This run uses the ASAP7 PDK with modified .lib files. The gates' delay, capacitance and power values were changed, so the results differ from those of the original ASAP7. The other PDK files (.lef, .gds, wire RC) are unchanged.

`src/rtl/layer4_act_loader.sv`:
```
// layer4_act_loader: serial-to-parallel activation feeder for a layer-4 node bank, with a latency-timed result strobe.
// Ports: clk, reset (async, active-low); s_data/s_valid/s_last/s_ready form the serial word stream;
// A0x..A14x hold the parallel activations; frame_valid flags a loaded frame; res_valid pulses once the
// node bank has settled; err_short/err_long are sticky framing errors.
module layer4_act_loader #(
  parameter int N_IN = 15,
  parameter int DATA_W = 16,
  parameter int NODE_LAT = 3
) (
  input  logic              clk,
  input  logic              reset,
  input  logic [DATA_W-1:0] s_data,
  input  logic              s_valid,
  input  logic              s_last,
  output logic              s_ready,
  output logic [DATA_W-1:0] A0x,
  output logic [DATA_W-1:0] A1x,
  output logic [DATA_W-1:0] A2x,
  output logic [DATA_W-1:0] A3x,
  output logic [DATA_W-1:0] A4x,
  output logic [DATA_W-1:0] A5x,
  output logic [DATA_W-1:0] A6x,
  output logic [DATA_W-1:0] A7x,
  output logic [DATA_W-1:0] A8x,
  output logic [DATA_W-1:0] A9x,
  output logic [DATA_W-1:0] A10x,
  output logic [DATA_W-1:0] A11x,
  output logic [DATA_W-1:0] A12x,
  output logic [DATA_W-1:0] A13x,
  output logic [DATA_W-1:0] A14x,
  output logic              frame_valid,
  output logic              res_valid,
  output logic              err_short,
  output logic              err_long
);
  logic [3:0]        wr_idx;
  logic [3:0]        settle_cnt;
  logic [DATA_W-1:0] staging [N_IN];
  logic [DATA_W-1:0] act [N_IN];
  logic              accept;
  logic              xfer;
  assign s_ready = wr_idx < 4'(N_IN);
  assign accept = s_valid && s_ready;
  // A full staging buffer moves to the outputs only once the previous frame has finished settling.
  assign xfer = !s_ready && settle_cnt == 4'd0;
  always_ff @(posedge clk)
    if (accept) staging[wr_idx] <= s_data;
  always_ff @(posedge clk or negedge reset)
    if (!reset) begin
      wr_idx <= '0;
      settle_cnt <= '0;
      frame_valid <= 1'b0;
      res_valid <= 1'b0;
      err_short <= 1'b0;
      err_long <= 1'b0;
      for (int i = 0; i < N_IN; i++) act[i] <= '0;
    end else begin
      res_valid <= settle_cnt == 4'd1;
      if (xfer) begin
        act <= staging;
        wr_idx <= '0;
        settle_cnt <= 4'(NODE_LAT);
        frame_valid <= 1'b1;
      end else if (settle_cnt != 4'd0) settle_cnt <= settle_cnt - 4'd1;
      // accept and xfer are mutually exclusive: one needs wr_idx<15, the other wr_idx==15.
      if (accept) begin
        if (s_last && wr_idx < 4'(N_IN - 1)) begin
          err_short <= 1'b1;
          wr_idx <= '0;
        end else begin
          wr_idx <= wr_idx + 4'd1;
          if (wr_idx == 4'(N_IN - 1) && !s_last) err_long <= 1'b1;
        end
      end
    end
  assign A0x = act[0];
  assign A1x = act[1];
  assign A2x = act[2];
  assign A3x = act[3];
  assign A4x = act[4];
  assign A5x = act[5];
  assign A6x = act[6];
  assign A7x = act[7];
  assign A8x = act[8];
  assign A9x = act[9];
  assign A10x = act[10];
  assign A11x = act[11];
  assign A12x = act[12];
  assign A13x = act[13];
  assign A14x = act[14];
endmodule

```
`config.mk`:
```
export PLATFORM = asap7
export DESIGN_NAME = layer4_act_loader
export DESIGN_NICKNAME = d
export VERILOG_FILES = /design/src/rtl/layer4_act_loader.sv
export SDC_FILE = /design/constraint.sdc
export NUM_CORES = 1
export LEC_CHECK = 0
export ABC_AREA = 1
export BC_NLDM_LIB_FILES = /design/modified/asap7sc7p5t_AO_RVT_FF_nldm_211120.lib /design/modified/asap7sc7p5t_INVBUF_RVT_FF_nldm_220122.lib /design/modified/asap7sc7p5t_OA_RVT_FF_nldm_211120.lib /design/modified/asap7sc7p5t_SIMPLE_RVT_FF_nldm_211120.lib /design/modified/asap7sc7p5t_SEQ_RVT_FF_nldm_220123.lib
export BUFFER_PORTS_ARGS = -buffer_cell BUFx2_ASAP7_75t_R
export CORE_ASPECT_RATIO = 1.5
export CORE_MARGIN = 2
export CORE_UTILIZATION = 62
export CORNER = BC
export DETAILED_ROUTE_END_ITERATION = 12
export PLACE_DENSITY = 0.85
export SYNTH_ARGS = -nofsm -noshare
export SYNTH_HDL_FRONTEND = slang
export SYNTH_SLANG_ARGS = --single-unit
```
`constraint.sdc`:
```
# times in ps, capacitances in fF
create_clock -name clk -period 551 [get_ports clk]
set_clock_uncertainty 15 [all_clocks]
set_input_delay 55.1 -clock clk [delete_from_list [all_inputs] [get_ports clk]]
set_output_delay 55.1 -clock clk [all_outputs]
set_load 3 [all_outputs]
```
`asap7_excerpts/config.mk`:
```
# Some lines of asap7/config.mk
# A value set with ?= is a default, which the design's own settings replace.
export DONT_USE_CELLS          = *x1p*_ASAP7* *xp*_ASAP7*
export DONT_USE_CELLS          += SDF* ICG*
export PLACE_DENSITY ?= 0.60
export MIN_ROUTING_LAYER       ?= M2
export MIN_CLK_ROUTING_LAYER   ?= M4
export MAX_ROUTING_LAYER       ?= M7
```
`asap7_excerpts/tech.lef`:
```
# Some lines of asap7/lef/asap7_tech_1x_201209.lef
LAYER M1
  TYPE ROUTING ;
  DIRECTION VERTICAL ;
  PITCH 0.036 ;
  WIDTH 0.018 ;
END M1
LAYER M2
  TYPE ROUTING ;
  DIRECTION HORIZONTAL ;
  WIDTH 0.018 ;
  PITCH 0.045 0.036 ;
END M2
LAYER M3
  TYPE ROUTING ;
  DIRECTION VERTICAL ;
  PITCH 0.036 ;
  WIDTH 0.018 ;
END M3
LAYER M4
  TYPE ROUTING ;
  DIRECTION HORIZONTAL ;
  PITCH 0.048 ;
  WIDTH 0.024 ;
END M4
LAYER M5
  TYPE ROUTING ;
  DIRECTION VERTICAL ;
  PITCH 0.048 ;
  WIDTH 0.024 ;
END M5
LAYER M6
  TYPE ROUTING ;
  DIRECTION HORIZONTAL ;
  PITCH 0.064 ;
  WIDTH 0.032 ;
END M6
LAYER M7
  TYPE ROUTING ;
  DIRECTION VERTICAL ;
  PITCH 0.064 ;
  WIDTH 0.032 ;
  TYPE ROUTING ;
  DIRECTION VERTICAL ;
END M7
# Some lines of asap7/lef/asap7sc7p5t_28_R_1x_220121a.lef
SITE asap7sc7p5t
  CLASS CORE ;
  SIZE 0.054 BY 0.270 ;
END asap7sc7p5t
```
`asap7_excerpts/setRC.tcl`:
```
# Some lines of asap7/setRC.tcl
# Resistance in kohm and capacitance in fF, per um of wire. Final timing uses extracted values instead.
set_layer_rc -layer M2 -resistance 4.62311E-02 -capacitance 1.84542E-01
set_layer_rc -layer M3 -resistance 3.63251E-02 -capacitance 1.53955E-01
set_layer_rc -layer M4 -resistance 2.03083E-02 -capacitance 1.89434E-01
set_layer_rc -layer M5 -resistance 1.93005E-02 -capacitance 1.71593E-01
set_layer_rc -layer M6 -resistance 1.18619E-02 -capacitance 1.76146E-01
set_layer_rc -layer M7 -resistance 1.25311E-02 -capacitance 1.47030E-01
set_wire_rc -signal -resistance 3.23151E-02 -capacitance 1.73323E-01
set_wire_rc -clock -resistance 5.13971E-02 -capacitance 1.44549E-01
```
`asap7_excerpts/modified/cells.lib`:
```
/* Modified .lib (not the original ASAP7 values) */
/* An excerpt, not the whole library; the values are the modified ones that the flow read. Cells:
   for some kinds of gate, the type with the most total area after synthesis of the first run. Some
   cells of the worst setup path after layout of the first run are included. Delay tables are given
   for some arcs of that path, cut to the rows and columns near its slews and loads. Of an arc's
   conditions, only those that set its delay on the path are kept. The other tables are samples, cut
   to their first index points. All files have the units and conditions of the first. Everything
   else is left out. */
/* /design/modified/asap7sc7p5t_AO_RVT_FF_nldm_211120.lib (modified) */
library (asap7sc7p5t_AO_RVT_FF_nldm_211120) {
  delay_model : table_lookup;
  capacitive_load_unit (1,ff);
  leakage_power_unit : "1pW";
  time_unit : "1ps";
  voltage_unit : "1V";
  input_threshold_pct_fall : 50;
  input_threshold_pct_rise : 50;
  nom_voltage : 0.77;
  output_threshold_pct_fall : 50;
  output_threshold_pct_rise : 50;
  slew_lower_threshold_pct_fall : 10;
  slew_lower_threshold_pct_rise : 10;
  slew_upper_threshold_pct_fall : 90;
  slew_upper_threshold_pct_rise : 90;
  lu_table_template (delay_template_7x7_x1) {
    variable_1 : input_net_transition;
    variable_2 : total_output_net_capacitance;
  }
  cell (AOI21x1_ASAP7_75t_R) {
    area : 0.11664;
    leakage_power () {
      value : 142.195;
    }
    pin (Y) {
      direction : output;
      function : "(!A1 * !B) + (!A2 * !B)";
      timing () {
        related_pin : "A1";
        timing_sense : negative_unate;
        timing_type : combinational;
        cell_rise (delay_template_7x7_x1) {
          index_1 ("5, 10, 20");
          index_2 ("0.36, 0.72, 1.44");
          values ( \
            "8.47476, 9.94621, 12.7498", \
            "9.80986, 11.4457, 14.2978", \
            "11.6365, 13.52, 16.8828" \
          );
        }
      }
    }
    pin (A1) {
      direction : input;
      capacitance : 1.02903;
    }
    pin (A2) {
      direction : input;
      capacitance : 0.904509;
    }
    pin (B) {
      direction : input;
      capacitance : 1.03054;
    }
  }
}
/* /design/modified/asap7sc7p5t_INVBUF_RVT_FF_nldm_220122.lib (modified) */
library (asap7sc7p5t_INVBUF_RVT_FF_nldm_211120) {
  lu_table_template (delay_template_7x7_x1) {
    variable_1 : input_net_transition;
    variable_2 : total_output_net_capacitance;
  }
  cell (BUFx2_ASAP7_75t_R) {
    area : 0.0729;
    leakage_power () {
      value : 170.478;
    }
    pin (Y) {
      direction : output;
      function : "A";
    }
    pin (A) {
      direction : input;
      capacitance : 0.478945;
    }
  }
  cell (BUFx6f_ASAP7_75t_R) {
    area : 0.1458;
    pin (Y) {
      direction : output;
      function : "A";
      timing () {
        related_pin : "A";
        timing_sense : positive_unate;
        timing_type : combinational;
        cell_fall (delay_template_7x7_x1) {
          index_1 ("80, 160");
          index_2 ("23.04, 46.08, 92.16, 184.32");
          values ( \
            "29.3174, 36.692, 51.13, 79.7947", \
            "36.6981, 44.1249, 58.471, 87.1378" \
          );
        }
      }
    }
    pin (A) {
      direction : input;
      capacitance : 1.10652;
    }
  }
  cell (INVx1_ASAP7_75t_R) {
    area : 0.04374;
    leakage_power () {
      value : 46.6412;
    }
    pin (Y) {
      direction : output;
      function : "!A";
      timing () {
        related_pin : "A";
        timing_sense : negative_unate;
        timing_type : combinational;
        cell_rise (delay_template_7x7_x1) {
          index_1 ("5, 10");
          index_2 ("0.72, 1.44");
          values ( \
            "6.94988, 9.59248", \
            "8.92764, 11.8428" \
          );
        }
      }
    }
    pin (A) {
      direction : input;
      capacitance : 0.711065;
    }
  }
}
/* /design/modified/asap7sc7p5t_OA_RVT_FF_nldm_211120.lib (modified) */
library (asap7sc7p5t_OA_RVT_FF_nldm_211120) {
  lu_table_template (delay_template_7x7_x1) {
    variable_1 : input_net_transition;
    variable_2 : total_output_net_capacitance;
  }
  power_lut_template (power_template_7x7_x1) {
    variable_1 : input_transition_time;
    variable_2 : total_output_net_capacitance;
  }
  cell (OAI21x1_ASAP7_75t_R) {
    area : 0.11664;
    leakage_power () {
      value : 182.233;
    }
    pin (Y) {
      direction : output;
      function : "(!A1 * !A2) + (!B)";
      timing () {
        related_pin : "B";
        timing_sense : negative_unate;
        timing_type : combinational;
        when : "(!A1 * A2)";
        cell_fall (delay_template_7x7_x1) {
          index_1 ("20, 40, 80");
          index_2 ("0.72, 1.44");
          values ( \
            "8.89634, 10.7998", \
            "11.1368, 13.6218", \
            "13.9801, 17.0847" \
          );
        }
      }
      internal_power () {
        related_pin : "B";
        when : "(!A1 * A2)";
        rise_power (power_template_7x7_x1) {
          index_1 ("5, 10");
          index_2 ("0.72, 1.44, 2.88");
          values ( \
            "0.251065, 0.25592, 0.262672", \
            "0.245249, 0.248179, 0.254368" \
          );
        }
      }
    }
    pin (A1) {
      direction : input;
      capacitance : 1.1029;
    }
    pin (A2) {
      direction : input;
      capacitance : 0.960239;
    }
    pin (B) {
      direction : input;
      capacitance : 1.22721;
    }
  }
}
/* /design/modified/asap7sc7p5t_SIMPLE_RVT_FF_nldm_211120.lib (modified) */
library (asap7sc7p5t_SIMPLE_RVT_FF_nldm_250407) {
  lu_table_template (delay_template_7x7) {
    variable_1 : input_net_transition;
    variable_2 : total_output_net_capacitance;
  }
  power_lut_template (power_template_7x7) {
    variable_1 : input_transition_time;
    variable_2 : total_output_net_capacitance;
  }
  cell (AND2x2_ASAP7_75t_R) {
    area : 0.08748;
    cell_leakage_power : 194.66;
    leakage_power () {
      value : 194.66;
    }
    pin (Y) {
      direction : output;
      function : "(A * B)";
      timing () {
        related_pin : "A";
        timing_sense : positive_unate;
        timing_type : combinational;
        cell_rise (delay_template_7x7) {
          index_1 ("5, 10");
          index_2 ("1.44, 2.88");
          values ( \
            "16.419, 19.2304", \
            "17.5149, 20.3236" \
          );
        }
      }
    }
    pin (A) {
      direction : input;
      capacitance : 0.446766;
    }
    pin (B) {
      direction : input;
      capacitance : 0.455839;
    }
  }
  cell (NAND2x1_ASAP7_75t_R) {
    area : 0.08748;
    cell_leakage_power : 110.995;
    leakage_power () {
      value : 110.995;
    }
    pin (Y) {
      direction : output;
      function : "(!A) + (!B)";
      internal_power () {
        related_pin : "B";
        rise_power (power_template_7x7) {
          index_1 ("5, 10, 20");
          index_2 ("0.72, 1.44");
          values ( \
            "0.137266, 0.150076", \
            "0.125194, 0.136309", \
            "0.120927, 0.127576" \
          );
        }
      }
    }
    pin (A) {
      direction : input;
      capacitance : 1.17609;
    }
    pin (B) {
      direction : input;
      capacitance : 1.1778;
    }
  }
  cell (NAND2x2_ASAP7_75t_R) {
    area : 0.1458;
    pin (Y) {
      direction : output;
      function : "(!A) + (!B)";
      timing () {
        related_pin : "A";
        timing_sense : negative_unate;
        timing_type : combinational;
        cell_rise (delay_template_7x7) {
          index_1 ("20, 40, 80");
          index_2 ("1.44, 2.88, 5.76, 11.52");
          values ( \
            "13.9367, 16.7066, 21.3943, 30.2271", \
            "18.6702, 22.2325, 28.3453, 38.2094", \
            "25.6285, 30.2668, 38.3026, 51.2273" \
          );
        }
      }
    }
    pin (A) {
      direction : input;
      capacitance : 2.28801;
    }
    pin (B) {
      direction : input;
      capacitance : 2.42172;
    }
  }
  cell (NOR2x1_ASAP7_75t_R) {
    area : 0.08748;
    cell_leakage_power : 49.084;
    leakage_power () {
      value : 49.084;
    }
    pin (Y) {
      direction : output;
      function : "(!A * !B)";
    }
    pin (A) {
      direction : input;
      capacitance : 0.893341;
    }
    pin (B) {
      direction : input;
      capacitance : 0.905436;
    }
  }
  cell (NOR2x2_ASAP7_75t_R) {
    area : 0.1458;
    pin (Y) {
      direction : output;
      function : "(!A * !B)";
      timing () {
        related_pin : "A";
        timing_sense : negative_unate;
        timing_type : combinational;
        cell_fall (delay_template_7x7) {
          index_1 ("20, 40, 80");
          index_2 ("2.88, 5.76, 11.52, 23.04, 46.08, 92.16");
          values ( \
            "14.4522, 18.7456, 26.3575, 41.3449, 71.1981, 130.729", \
            "18.6574, 24.2282, 33.2896, 48.5255, 78.3608, 137.926", \
            "24.2554, 31.5858, 43.4688, 62.1577, 92.7829, 152.384" \
          );
        }
      }
    }
    pin (A) {
      direction : input;
      capacitance : 1.72881;
    }
    pin (B) {
      direction : input;
      capacitance : 1.8258;
    }
  }
  cell (TIEHIx1_ASAP7_75t_R) {
    area : 0.04374;
    cell_leakage_power : 1.08106;
    leakage_power () {
      value : 1.08106;
    }
    pin (H) {
      direction : output;
      function : "1";
    }
  }
  cell (XOR2x2_ASAP7_75t_R) {
    area : 0.16038;
    cell_leakage_power : 154.566;
    leakage_power () {
      value : 154.566;
    }
    pin (Y) {
      direction : output;
      function : "(A * !B) + (!A * B)";
      timing () {
        related_pin : "A";
        timing_sense : non_unate;
        timing_type : combinational;
        cell_rise (delay_template_7x7) {
          index_1 ("5, 10");
          index_2 ("1.44, 2.88, 5.76");
          values ( \
            "33.5634, 37.3197, 43.7141", \
            "35.6954, 39.4577, 45.8508" \
          );
        }
      }
    }
    pin (A) {
      direction : input;
      capacitance : 1.07549;
    }
    pin (B) {
      direction : input;
      capacitance : 1.16828;
    }
  }
}
/* /design/modified/asap7sc7p5t_SEQ_RVT_FF_nldm_220123.lib (modified) */
library (asap7sc7p5t_SEQ_RVT_FF_nldm_220123) {
  lu_table_template (delay_template_7x7) {
    variable_1 : input_net_transition;
    variable_2 : total_output_net_capacitance;
  }
  power_lut_template (passive_power_template_7x1) {
    variable_1 : input_transition_time;
  }
  cell (DFFASRHQNx1_ASAP7_75t_R) {
    area : 0.37908;
    leakage_power () {
      value : 411.849;
    }
    pin (QN) {
      direction : output;
      function : "IQN";
      timing () {
        related_pin : "CLK";
        timing_sense : non_unate;
        timing_type : rising_edge;
        cell_rise (delay_template_7x7) {
          index_1 ("5, 10");
          index_2 ("5.76, 11.52, 23.04");
          values ( \
            "67.7399, 87.6601, 124.908", \
            "69.5864, 89.5514, 126.72" \
          );
        }
      }
    }
    pin (CLK) {
      direction : input;
      capacitance : 0.402522;
      internal_power () {
        when : "(!D * !RESETN * !SETN * !QN)";
        rise_power (passive_power_template_7x1) {
          index_1 ("5, 10, 20");
          values ( \
            "0.22746, 0.224169, 0.220981" \
          );
        }
      }
    }
    pin (D) {
      direction : input;
      capacitance : 0.498743;
    }
    pin (RESETN) {
      direction : input;
      capacitance : 0.642327;
    }
    pin (SETN) {
      direction : input;
      capacitance : 0.931568;
    }
    ff (IQN,IQNN) {
      clear : "!SETN";
      clocked_on : "CLK";
      next_state : "!D";
      preset : "!RESETN";
    }
  }
}
```
# results with the modified .lib
[Yosys cells after proc, flatten, opt, wreduce, memory -nomap -nowiden]
Index checks and enable logic that the tools add are counted.
Widths: inputs -> output; s select.
Storage, ports and cells
  word-level logic and storage cells: 67
  latch bits: 0
  RAM bits: 0
  memories: 0
  ROM bits: 0
  register bits after elaboration: 492
Cells by class
  bitwise gates (word level): 2
  equality and inequality tests: 2
  add/sub/neg operators: 2
  reductions and logical operators: 13
  $mul: 0
  shift operators: 0
  divide/modulo/power cells: 0
  mux-type cells: 8
  order comparisons: 4
Operators by type and width (count)
  $bwmux 240: 1
  $demux 16 s4: 1
  $mux 4: 5
  $mux 16: 1
  $lt 4x4->1 const B: 2
  $ge 5x5->1 const B: 1
  $logic_and 1x1->1: 5
  $lt 5x1->1 const B: 1
  $not 4->5: 1
  $add 4x1->4 const B: 1
  $eq 4x1->1 const B: 1
  $eq 4x4->1 const B: 1
  $logic_not 4->1: 1
  $reduce_bool 2->1: 2
  $reduce_bool 4->1: 1
  $sub 4x1->4 const B: 1
  $reduce_and 3->1: 1
  $logic_not 1->1: 2
  $reduce_and 2->1: 1
  $not 1->1: 1

[Longest topological paths before layout]
Gate-level depths: netlist of the first run.
  depth after elaboration: 6
  depth in mapped cells: 8
  depth with buffers taken out: 6

[Worst setup path before layout of the first run]
Ideal clock, no wire load.
  path kind: input to register
  start: input port s_valid
  end: register staging[100] in the netlist's numbering
  buffers on the path: 2
  setup time: 12.2 ps
  data arrival time: 182.9 ps
  data required time: 523.8 ps
  slack: 340.9 ps
  stages on the path: 8
  path through: BUFx3 > INVx1 > NOR2x1 > INVx2 > NOR2x1 > BUFx3 > NAND2x1 > OAI21x1
On the way
  word-level cells in the longest chain between the ends: 1
Ends and longest elaborated chain
  start, declared: line 13  | input logic s_valid,
  $logic_and 1x1->1: line 43  | assign accept = s_valid && s_ready;
  end signal, assigned by index: line 47  | if (accept) staging[wr_idx] <= s_data;
  end, declared: line 38  | logic [DATA_W-1:0] staging [N_IN];
Every way passes these cells.
A chain may end at the register's enable or synchronous reset.

[Worst setup path in the final report of the first run]
  start: register wr_idx[0]
  end: register act, in the netlist A14x[8]
On the way
  word-level cells in the longest chain between the ends: 3
Ends and longest elaborated chain
  start, declared: line 36  | logic [3:0] wr_idx;
  start signal, assigned: line 71  | wr_idx <= wr_idx + 4'd1;
  $lt 4x4->1: line 42  | assign s_ready = wr_idx < 4'(N_IN);
  $logic_not 1->1: line 45  | assign xfer = !s_ready && settle_cnt == 4'd0;
  $logic_and 1x1->1: line 45
  end signal, assigned: line 60  | act <= staging;
  end, declared: line 39  | logic [DATA_W-1:0] act [N_IN];
Every way passes these cells.

[Use of the excerpt's cells after synthesis of the first run]
Cells by type
  DFFASRHQNx1: count 252, area of all instances 95.528 um^2
  OAI21x1: count 406, area of all instances 47.356 um^2
  NAND2x1: count 491, area of all instances 42.953 um^2
  INVx1: count 508, area of all instances 22.220 um^2
  BUFx2: count 68, area of all instances 4.957 um^2
  NOR2x1: count 15, area of all instances 1.312 um^2
  NOR2x2: count 7, area of all instances 1.021 um^2
  XOR2x2: count 2, area of all instances 0.321 um^2
  AND2x2: count 3, area of all instances 0.262 um^2
  AOI21x1: count 2, area of all instances 0.233 um^2
  NAND2x2: count 1, area of all instances 0.146 um^2
  TIEHIx1: count 1, area of all instances 0.044 um^2
  other types (10): count 402, area of all instances 86.037 um^2
  total: count 2158, area of all instances 302.389 um^2

[Slew, load and delay along the final worst setup path of the first run]
Loads are pin plus wire capacitance. Wire resistance can move a delay away from a plain table lookup.
Launch
  path kind: register to register
  clock arrival at the launching flip-flop: 52.0 ps
Arc by arc
  DFFASRHQNx1: timing arc CLK->QN, edge in and out rise->rise, input wire delay 0.0 ps, input slew 9.7 ps, fanout 6, load 8.35 fF, arc delay 78.1 ps
  NOR2x2: timing arc A->Y, edge in and out rise->fall, input wire delay 0.6 ps, input slew 73.2 ps, fanout 8, load 9.70 fF, arc delay 37.4 ps
  NAND2x2: timing arc A->Y, edge in and out fall->rise, input wire delay 1.1 ps, input slew 49.5 ps, fanout 4, load 4.56 fF, arc delay 27.8 ps
  NOR2x2: timing arc A->Y, edge in and out rise->fall, input wire delay 0.2 ps, input slew 31.8 ps, fanout 36, load 45.88 fF, arc delay 65.4 ps
  BUFx6f: timing arc A->Y, edge in and out fall->fall, input wire delay 16.2 ps, input slew 156.5 ps, fanout 60, load 70.60 fF, arc delay 38.0 ps
  NAND2x1: timing arc B->Y, edge in and out fall->rise, input wire delay 29.3 ps, input slew 103.8 ps, fanout 1, load 1.46 fF, arc delay 29.4 ps
  OAI21x1: timing arc B->Y, edge in and out rise->fall, input wire delay 0.1 ps, input slew 33.1 ps, fanout 1, load 0.70 fF, arc delay 10.3 ps
End of the path
  data arrival time: 386.2 ps
  data required time: 578.5 ps
  slack: 192.3 ps

# results with the modified .lib
==> impl_metrics.yaml, run 1 <==
die:
  boundaryPins: 265
  rows: 99
  initial_core_util: 0.631
  die_x_um: 22.0
  die_height_um: 31.0
  die_area_sq_um: 684
  core-area_sq_um: 479
synthesis:
  synth_simple_gate_area_frac: 0.152
  synth.cell_area_sq_um: 302
  synth_area_per_cell_sq_um: 0.140
  synth_compound_area_frac: 0.187
  synth_top_area_share: 0.316
  yosys.area.top_type: "DFFASRHQNx1"
  synthAdderAreaFrac: 0
  synthTopCellsByArea: "DFFASRHQNx1, DFFHQNx1, OAI21x1"
  syn-instance-count: 2158
  synth-xor-area-share: 0.00106
  yosys_warnings: 1
  synth_seq_area_share: 0.547
  synth_comb_area_leader: "compound AO/OA/AOI/OAI gates"
  synthDistinctLibCells: 22
  synth-seq-cells: 492
sta:
  max_slew.worst_pin.slew_ps: 240
  rsz0062_at_grt: "no"
  relSlewSlack: 0.250
  max_clock_freq_ghz: 2.79
  hold-worst-slack_ps: 6.01
  finalSetupViolations: 0
  min_period_ps: 359
  hold_viol: 0
  min_period_over_period: 0.651
  final.setup.tns_ps: 0
  finalMaxSlewViolations: 0
power_and_ir_drop:
  p_sw_uw: 811
  power_density_nw_per_um2: 6690
  seq_power_share: 0.497
  p_clk_frac: 0.329
  internal-power_mw: 1.47
  peakVddDrop_mv: 3.61
  p_leak_nw: 354
  p_comb_frac: 0.174
  swShare: 0.355
layout:
  nNetsFinal: 2614
  final_cell_mix: "INVx1, NAND2x1, OAI21x1"
  syn2layout_area_growth_pct: 12.7
  drive_above_1_share: 0.167
  final_common_cell: "INVx1"
  fillers: 2447
  final_cells: 2809
  antennaDiodeCount: 0
drt:
  via_per_inst: 6.42
  route.vias.total: 18000
  dr.pass1.iters: 4
  remaining_drc_errors: 0
  ant_nets: 0
  post_drt_wl_per_cell_um: 2.07
  wl_um: 5810
  first_iter_violations: 489
cts:
  cts-root-buf: "BUFx8"
  postCtsResizedCells: 0
  clk_pin_slew_ps: 11
  cts_max_path_buffers: 3
  cts_max_level: 1
  clk_latency_ps: 55
  cts_made_buffers: 24
  cts_setup_buffers: 0
  cts_num_sinks: 492
  cts_hold_buf: 6
  cts_tree: "built"
flow_run:
  maxCapViolations: 0
worst_setup_path:
  cp-start-kind: "flop"
  critical_path.endpoint_type: "flop"
  crit_type: "reg2reg"
  cp_cell_sequence: "NOR2x2, NAND2x2, NOR2x2, BUFx6f, NAND2x1, OAI21x1"
  crit_family: "simple AND/OR/NAND/NOR gates"
  cp_common_cell: "NOR2x2"
  crit_arrival_ps: 386
  max_stage_delay_ps: 78
  crit_required_ps: 579
  critical_path.slowest_cell: "DFFASRHQNx1"
  crit_buf_inv: 1
  crit_fanout: 60
worst_hold_path:
  min_path_type: "in2reg"
global_route:
  grt_pass1_wl_um: 9060
  grt_start_max_net_pins: 67
  grt_use_total: 0.102
  overflow: 0
  grt_pass1_vias: 16700
placement:
  dp_hpwl_um: 4150
  routabilityCongestion: 0.566
  dp.cells: 2760
  numPortBuffers: 264
status:
  status: "completed"
power by group through the flow:
stage / Combinational [mW] / Sequential, mW / Clock, mW
6_report: 0.396 / 1.13 / 0.752
5_1_grt: 0.426 / 1.15 / 0.789
4_1_cts: 0.399 / 1.14 / 0.754
3_5_place_dp: 0.395 / 1.15 / 0
3_3_place_gp: 0.386 / 1.15 / 0
2_1_floorplan: 0.338 / 1.13 / 0
synth_stat cells, drive strengths merged:
library cell / n
AND2: 3
AO21: 2
BUF: 135
AND3: 1
NAND2: 492
OAI22: 3
AOI21: 2
XOR2: 2
OA22: 1
INV: 513
DFFHQN: 240
OAI21: 406
OA21: 81
TIEHI: 1
NOR2: 22
NAND3: 2
DFFASRHQN: 252
layer usage:
| metal | track usage | vias to the layer above | routed length, um |
|---|---|---|---|
| M1 | - | 6962 | - |
| M2 | 0.234 | 9905 | 2040 |
| M3 | 0.211 | 1019 | 2910 |
| M4 | 0.0364 | 134 | 732 |
| M5 | 0.0158 | 2 | 132 |
| M6 | 0 | 0 | 0 |
| M7 | 0 | - | 0 |
sequential cells by signal, summed over array words and instances, names as in the netlist:
register,count
staging,240
A0x,16
A10x,16
A11x,16
A12x,16
A13x,16
A14x,16
A1x,16
A2x,16
A3x,16
A4x,16
A5x,16
A6x,16
A7x,16
A8x,16
A9x,16
settle_cnt,4
wr_idx,4
err_long,1
err_short,1
frame_valid,1
res_valid,1
path summary, 6_finish.rpt:
check	slack (ps)	cells past startpoint	to	from
min in group asynchronous	8	3	A9x[12]	reset
max in group asynchronous	413	4	A7x[9]	reset
hold / removal	6	4	err_short	s_last
setup / recovery	192	6	A14x[8]	wr_idx[0]
setup reg to reg	192	6	A14x[8]	wr_idx[0]
hold reg to reg	25	1	staging[104]	staging[104]
cell families after synthesis:
group / count (synthesis)
AND/OR/NAND/NOR: 520
buffers and inverters: 648
other: 1
XOR/XNOR: 2
AO/OA/AOI/OAI: 495
flip-flops: 492
stage by stage:
stage                util  cell area [sq um]  total power, mW  worst slack, ps
finish              0.711                341             2.28              192
CTS                 0.711                341             2.29              210
detailed placement  0.688                330             1.55              216
floorplan               -                313             1.47              341
global route        0.711                341             2.36              187
global placement    0.688                330             1.54              224
tightest hold or removal path, stage by stage:
cell     delay [ps]
BUFx2             9
BUFx2            10
OAI21x1           7
OAI21x1           6
final cells by class:
| cell class | instances | area, sq um | share of cell area |
|---|---|---|---|
| multi-input cells | 1017 | 103 | 0.302 |
| well taps | 198 | 5.77 | 0.0169 |
| tie cells | 252 | 11.0 | 0.0323 |
| flip-flops and latches | 492 | 166 | 0.485 |
| clock inverters | 4 | 0.277 | 0.000813 |
| clock buffers | 39 | 10.6 | 0.0312 |
| inverters | 513 | 22.5 | 0.0660 |
| repair buffers | 294 | 22.1 | 0.0650 |
(Power assumes the default switching activity.)
==> run 2: changes to the inputs <==
--- a/config.mk
+++ b/config.mk
@@ -10,10 +10,10 @@
 export BUFFER_PORTS_ARGS = -buffer_cell BUFx2_ASAP7_75t_R
 export CORE_ASPECT_RATIO = 1.5
 export CORE_MARGIN = 2
-export CORE_UTILIZATION = 62
+export CORE_UTILIZATION = 53
 export CORNER = BC
 export DETAILED_ROUTE_END_ITERATION = 12
-export PLACE_DENSITY = 0.85
+export PLACE_DENSITY = 0.78
 export SYNTH_ARGS = -nofsm -noshare
 export SYNTH_HDL_FRONTEND = slang
 export SYNTH_SLANG_ARGS = --single-unit
==> constraint.sdc (replaced) <==
# times in ps, capacitances in fF
create_clock -name clk -period 310 [get_ports clk]
set_clock_uncertainty 15 [all_clocks]
set_input_delay 31 -clock clk [delete_from_list [all_inputs] [get_ports clk]]
set_output_delay 31 -clock clk [all_outputs]
set_load 3 [all_outputs]
# results with the modified .lib
==> impl_metrics.yaml, run 2 (synthesis gave the netlist of run 1 again) <==
status:
  status: "finished, violations left"
  violations: "negative hold slack"
worst_setup_path:
  critPathLaunch: "wr_idx[1]"
  crit_arrival_ps: 321
  crit_buf_inv: 1
  critical_path.slowest_cell: "DFFASRHQNx1"
  critical_path.endpoint_type: "flop"
  crit_required_ps: 339
  max_stage_delay_ps: 73
  cp_common_cell: "NOR2x2"
  crit_type: "reg2reg"
  worst_r2r_startpoint: "wr_idx[1]"
  crit_fanout: 50
  crit_family: "simple AND/OR/NAND/NOR gates"
  cp-start-kind: "flop"
  cp_cell_sequence: "NOR2x2, NAND2x2, NOR2x2, BUFx6f, NAND2x1, OAI21x1"
global_route:
  grt_use_total: 0.0923
  grt_pass1_vias: 16900
  grt_pass1_wl_um: 9420
  overflow: 0
  grt_start_max_net_pins: 57
cts:
  cts_hold_buf: 30
  cts_tree: "built"
  clk_latency_ps: 55
  cts_max_level: 1
  cts_setup_buffers: 0
  postCtsResizedCells: 0
  cts_made_buffers: 24
  clk_pin_slew_ps: 15
  cts_max_path_buffers: 3
  cts-root-buf: "BUFx8"
  cts_num_sinks: 492
die:
  rows: 107
  die_area_sq_um: 782
  core-area_sq_um: 562
  die_height_um: 33.3
  die_x_um: 23.5
  initial_core_util: 0.538
  boundaryPins: 265
power_and_ir_drop:
  seq_power_share: 0.513
  p_leak_nw: 358
  p_total_mw: 3.94
  peakVddDrop_mv: 4.99
  p_comb_frac: 0.181
  power_density_nw_per_um2: 11400
  swShare: 0.369
  p_sw_mw: 1.45
  p_clk_frac: 0.306
  internal-power_mw: 2.48
placement:
  numPortBuffers: 264
  routabilityCongestion: 0.550
  dp_hpwl_um: 4390
sta:
  relSlewSlack: 0.550
  min_period_ps: 292
  min_period_over_period: 0.941
  finalMaxSlewViolations: 0
  hold_viol: 4
  max_clock_freq_ghz: 3.43
  hold-worst-slack_ps: -0.975
  max_slew.worst_pin.slew_ps: 144
  final.setup.tns_ps: 0
  finalSetupViolations: 0
  rsz0062_at_grt: "no"
drt:
  wl_um: 6060
  via_per_inst: 6.32
  post_drt_wl_per_cell_um: 2.11
  route.vias.total: 18200
  dr.pass1.iters: 4
  remaining_drc_errors: 0
  first_iter_violations: 409
  ant_nets: 0
layout:
  nNetsFinal: 2661
  final_cell_mix: "INVx1, NAND2x1, OAI21x1"
  fillers: 2837
  final_common_cell: "INVx1"
  antennaDiodeCount: 0
  syn2layout_area_growth_pct: 13.8
  largest_register: "staging"
  drive_above_1_share: 0.182
  largest_reg_flops: 240
flow_run:
  maxCapViolations: 0
worst_hold_path:
  min_path_type: "in2async"
[run 2: cell types whose count changed in the layout (fill, tap and decap cells not counted), moves of 2 or more]
| cell | delta |
|---|---|
| BUFx12 | -4 |
| BUFx2 | +25 |
| BUFx24 | -3 |
| BUFx3 | +12 |
| BUFx4f | +5 |
| BUFx6f | +10 |
| BUFx8 | -3 |
| INVx3 | +2 |
[run 2: area by class of cell]
cell class | count | area, sq um | share of cell area
Sequential cell | 492 | 166 | 0.481
Tie cell | 252 | 11.0 | 0.0320
Inverter | 513 | 22.5 | 0.0654
Timing Repair Buffer | 341 | 26.5 | 0.0769
Tap cell | 214 | 6.24 | 0.0181
Clock buffer | 35 | 8.57 | 0.0249
Multi-Input combinational cell | 1017 | 103 | 0.299
Clock inverter | 8 | 0.802 | 0.00233
[run 2: power by group through the flow]
stage	Clock [mW]	Combinational (mW)	Sequential [mW]
floorplan	0	0.601	2.02
global placement	0	0.694	2.05
detailed placement	0	0.707	2.06
CTS	1.22	0.717	2.02
global route	1.28	0.766	2.04
finish	1.20	0.712	2.02
[run 2: path summary, 6_finish.rpt]
path                                end  slack (ps)  cells after the start
min in group clk           staging[236]           3                      4
max reg2reg                      A6x[8]          18                      6
min reg2reg                 staging[73]          25                      1
min                            A14x[12]          -1                      5
max                              A6x[8]          18                      6
max in group asynchronous       A1x[11]         243                      5
[run 2: metrics by stage]
| stage | utilization | worst slack (ps) | std cells | instance area, sq um |
|---|---|---|---|---|
| floorplan | - | 103 | 2409 | 313 |
| global placement | 0.592 | 42.3 | 2798 | 333 |
| detailed placement | 0.592 | 42.1 | 2798 | 333 |
| CTS | 0.613 | 39.7 | 2871 | 344 |
| global route | 0.613 | 14.9 | 2872 | 344 |
| finish | 0.613 | 18.3 | 2872 | 344 |
[run 2: metal layers]
layer	vias up	share of wire	wire length [um]	global-route usage
M1	7056	-	-	-
M2	10000	0.37	2270	0.211
M3	902	0.51	3070	0.196
M4	157	0.097	589	0.0282
M5	0	0.022	136	0.0137
M6	0	0	0	0
M7	-	0	0	0
[run 2: worst register-to-register path, stage by stage, from the launching register on]
cell         delay [ps]
DFFASRHQNx1          73
NOR2x2               33
NAND2x2              27
NOR2x2               24
BUFx6f               21
NAND2x1              78
OAI21x1              11
==> run 3: changes to the inputs <==
--- a/config.mk
+++ b/config.mk
@@ -10,10 +10,11 @@
 export BUFFER_PORTS_ARGS = -buffer_cell BUFx2_ASAP7_75t_R
 export CORE_ASPECT_RATIO = 1.5
 export CORE_MARGIN = 2
-export CORE_UTILIZATION = 53
+export CORE_UTILIZATION = 59
 export CORNER = BC
 export DETAILED_ROUTE_END_ITERATION = 12
-export PLACE_DENSITY = 0.78
+export GPL_ROUTABILITY_DRIVEN = 0
+export PLACE_DENSITY = 0.82
 export SYNTH_ARGS = -nofsm -noshare
 export SYNTH_HDL_FRONTEND = slang
 export SYNTH_SLANG_ARGS = --single-unit
==> constraint.sdc (replaced) <==
# times in ps, capacitances in fF
create_clock -name clk -period 290 [get_ports clk]
set_clock_uncertainty 15 [all_clocks]
set_input_delay 29 -clock clk [delete_from_list [all_inputs] [get_ports clk]]
set_output_delay 29 -clock clk [all_outputs]
set_load 3 [all_outputs]
# results with the modified .lib
==> impl_metrics.yaml, run 3 (synthesis gave the netlist of run 1 again) <==
cts:
  postCtsResizedCells: 0
  clk_pin_slew_ps: 22
  cts-root-buf: "BUFx8"
  cts_made_buffers: 24
  cts_tree: "built"
  cts_max_level: 1
  cts_num_sinks: 492
  clk_latency_ps: 58
  cts_max_path_buffers: 3
worst_setup_path:
  critical_path.endpoint_type: "flop"
  crit_fanout: 43
  crit_required_ps: 319
  cp-start-kind: "flop"
  worst_r2r_startpoint: "wr_idx[3]"
  crit_arrival_ps: 309
  crit_type: "reg2reg"
  r2r-end: "A10x[5]"
  r2r_cells: 7
  r2r_slack_ps: 9
sta:
  rsz0062_at_grt: "no"
  max_slew.worst_pin.slew_ps: 133
  relSlewSlack: 0.583
  min_period_over_period: 0.968
  fin_ws_ps: 9.21
  hold_viol: 0
  finalSetupViolations: 0
  max_clock_freq_ghz: 3.56
  hold-worst-slack_ps: 0.0102
  final.setup.tns_ps: 0
  finalMaxSlewViolations: 0
  min_period_ps: 281
drt:
  ant_nets: 0
  first_iter_violations: 436
  route.vias.total: 18300
  remaining_drc_errors: 0
  post_drt_wl_per_cell_um: 2.09
  dr.pass1.iters: 4
  via_per_inst: 6.36
  wl_um: 5990
layout:
  seq_area_sq_um: 166
  syn2layout_area_growth_pct: 14.3
  final_cell_mix: "INVx1, NAND2x1, OAI21x1"
  multi_input_area_sq_um: 103
  drive_above_1_share: 0.184
  antennaDiodeCount: 0
  nNetsFinal: 2666
  largest_register: "staging"
  final_util: 0.681
  final_cells: 2868
  largest_reg_flops: 240
  fillers: 2574
  stdcell_area_sq_um: 346
  final_common_cell: "INVx1"
flow_run:
  maxCapViolations: 0
die:
  initial_core_util: 0.596
  rows: 102
  die_height_um: 31.7
  boundaryPins: 265
  core-area_sq_um: 507
  die_area_sq_um: 713
  die_x_um: 22.5
power_and_ir_drop:
  p_comb_frac: 0.179
  power_density_nw_per_um2: 12500
  internal-power_mw: 2.76
  p_clk_frac: 0.322
  swShare: 0.361
  seq_power_share: 0.499
  p_total_mw: 4.32
  p_leak_nw: 363
  peakVddDrop_mv: 6.38
  p_sw_mw: 1.56
status:
  status: "completed"
placement:
  post-place-ws_ps: 25.5
  dpl_cell_area_sq_um: 332
  dp_hpwl_um: 4300
  dp.cells: 2786
  numPortBuffers: 264
global_route:
  overflow: 0
  grt_pass1_vias: 16800
  grt_pass1_wl_um: 9230
  grt_use_total: 0.0996
  grt_start_max_net_pins: 59
worst_hold_path:
  min_from: "s_data[11]"
  hold_end: "staging[43]"
  min_path_type: "in2reg"
  min_path_cells: 3
==> run 3: worst max path at each step <==
stage | to | slack, ps | from
floorplan | A0x[0] | 83 | wr_idx[0]
global placement | A10x[14] | 30 | wr_idx[1]
detailed placement | A10x[5] | 25 | wr_idx[1]
CTS | A14x[14] | 23 | wr_idx[1]
global route | A10x[13] | 7 | wr_idx[3]
finish | A10x[5] | 9 | wr_idx[3]
==> run 3: timing repair <==
item                                   4_1_cts  5_1_grt
setup buffers                                0        3
hold buffers                                35        0
setup endpoints to repair                    0        9
endpoints found under the hold margin      228        0
==> run 3: layer usage <==
metal / global-route usage / vias to the layer above / wire length, um
M7: 0 / - / 0
M6: 0 / 0 / 0
M5: 0.0158 / 0 / 145
M4: 0.0319 / 151 / 687
M3: 0.215 / 1024 / 3060
M2: 0.221 / 10000 / 2100
M1: - / 7067 / -
==> run 3: critical path, stage by stage (launching register included) <==
cell,delay [ps]
DFFASRHQNx1,73
NOR2x2,29
NAND2x2,21
NOR2x2,15
BUFx6f,17
BUFx6f,24
NAND2x1,26
OAI21x1,10
==> run 3: power groups by stage <==
| stage | Combinational (mW) | Clock (mW) | Sequential [mW] |
|---|---|---|---|
| finish | 0.772 | 1.39 | 2.15 |
| global route | 0.827 | 1.47 | 2.18 |
| CTS | 0.773 | 1.40 | 2.16 |
| detailed placement | 0.762 | 0 | 2.19 |
| global placement | 0.744 | 0 | 2.18 |
| floorplan | 0.643 | 0 | 2.15 |
==> run 3: area by class of cell <==
cell class	count	share of cell area
sequential	492	0.479
multi-input combinational	1017	0.298
timing repair buffer	346	0.0782
inverter	513	0.0652
tie	252	0.0319
clock buffer	39	0.0292
tap	204	0.0172
clock inverter	5	0.00105
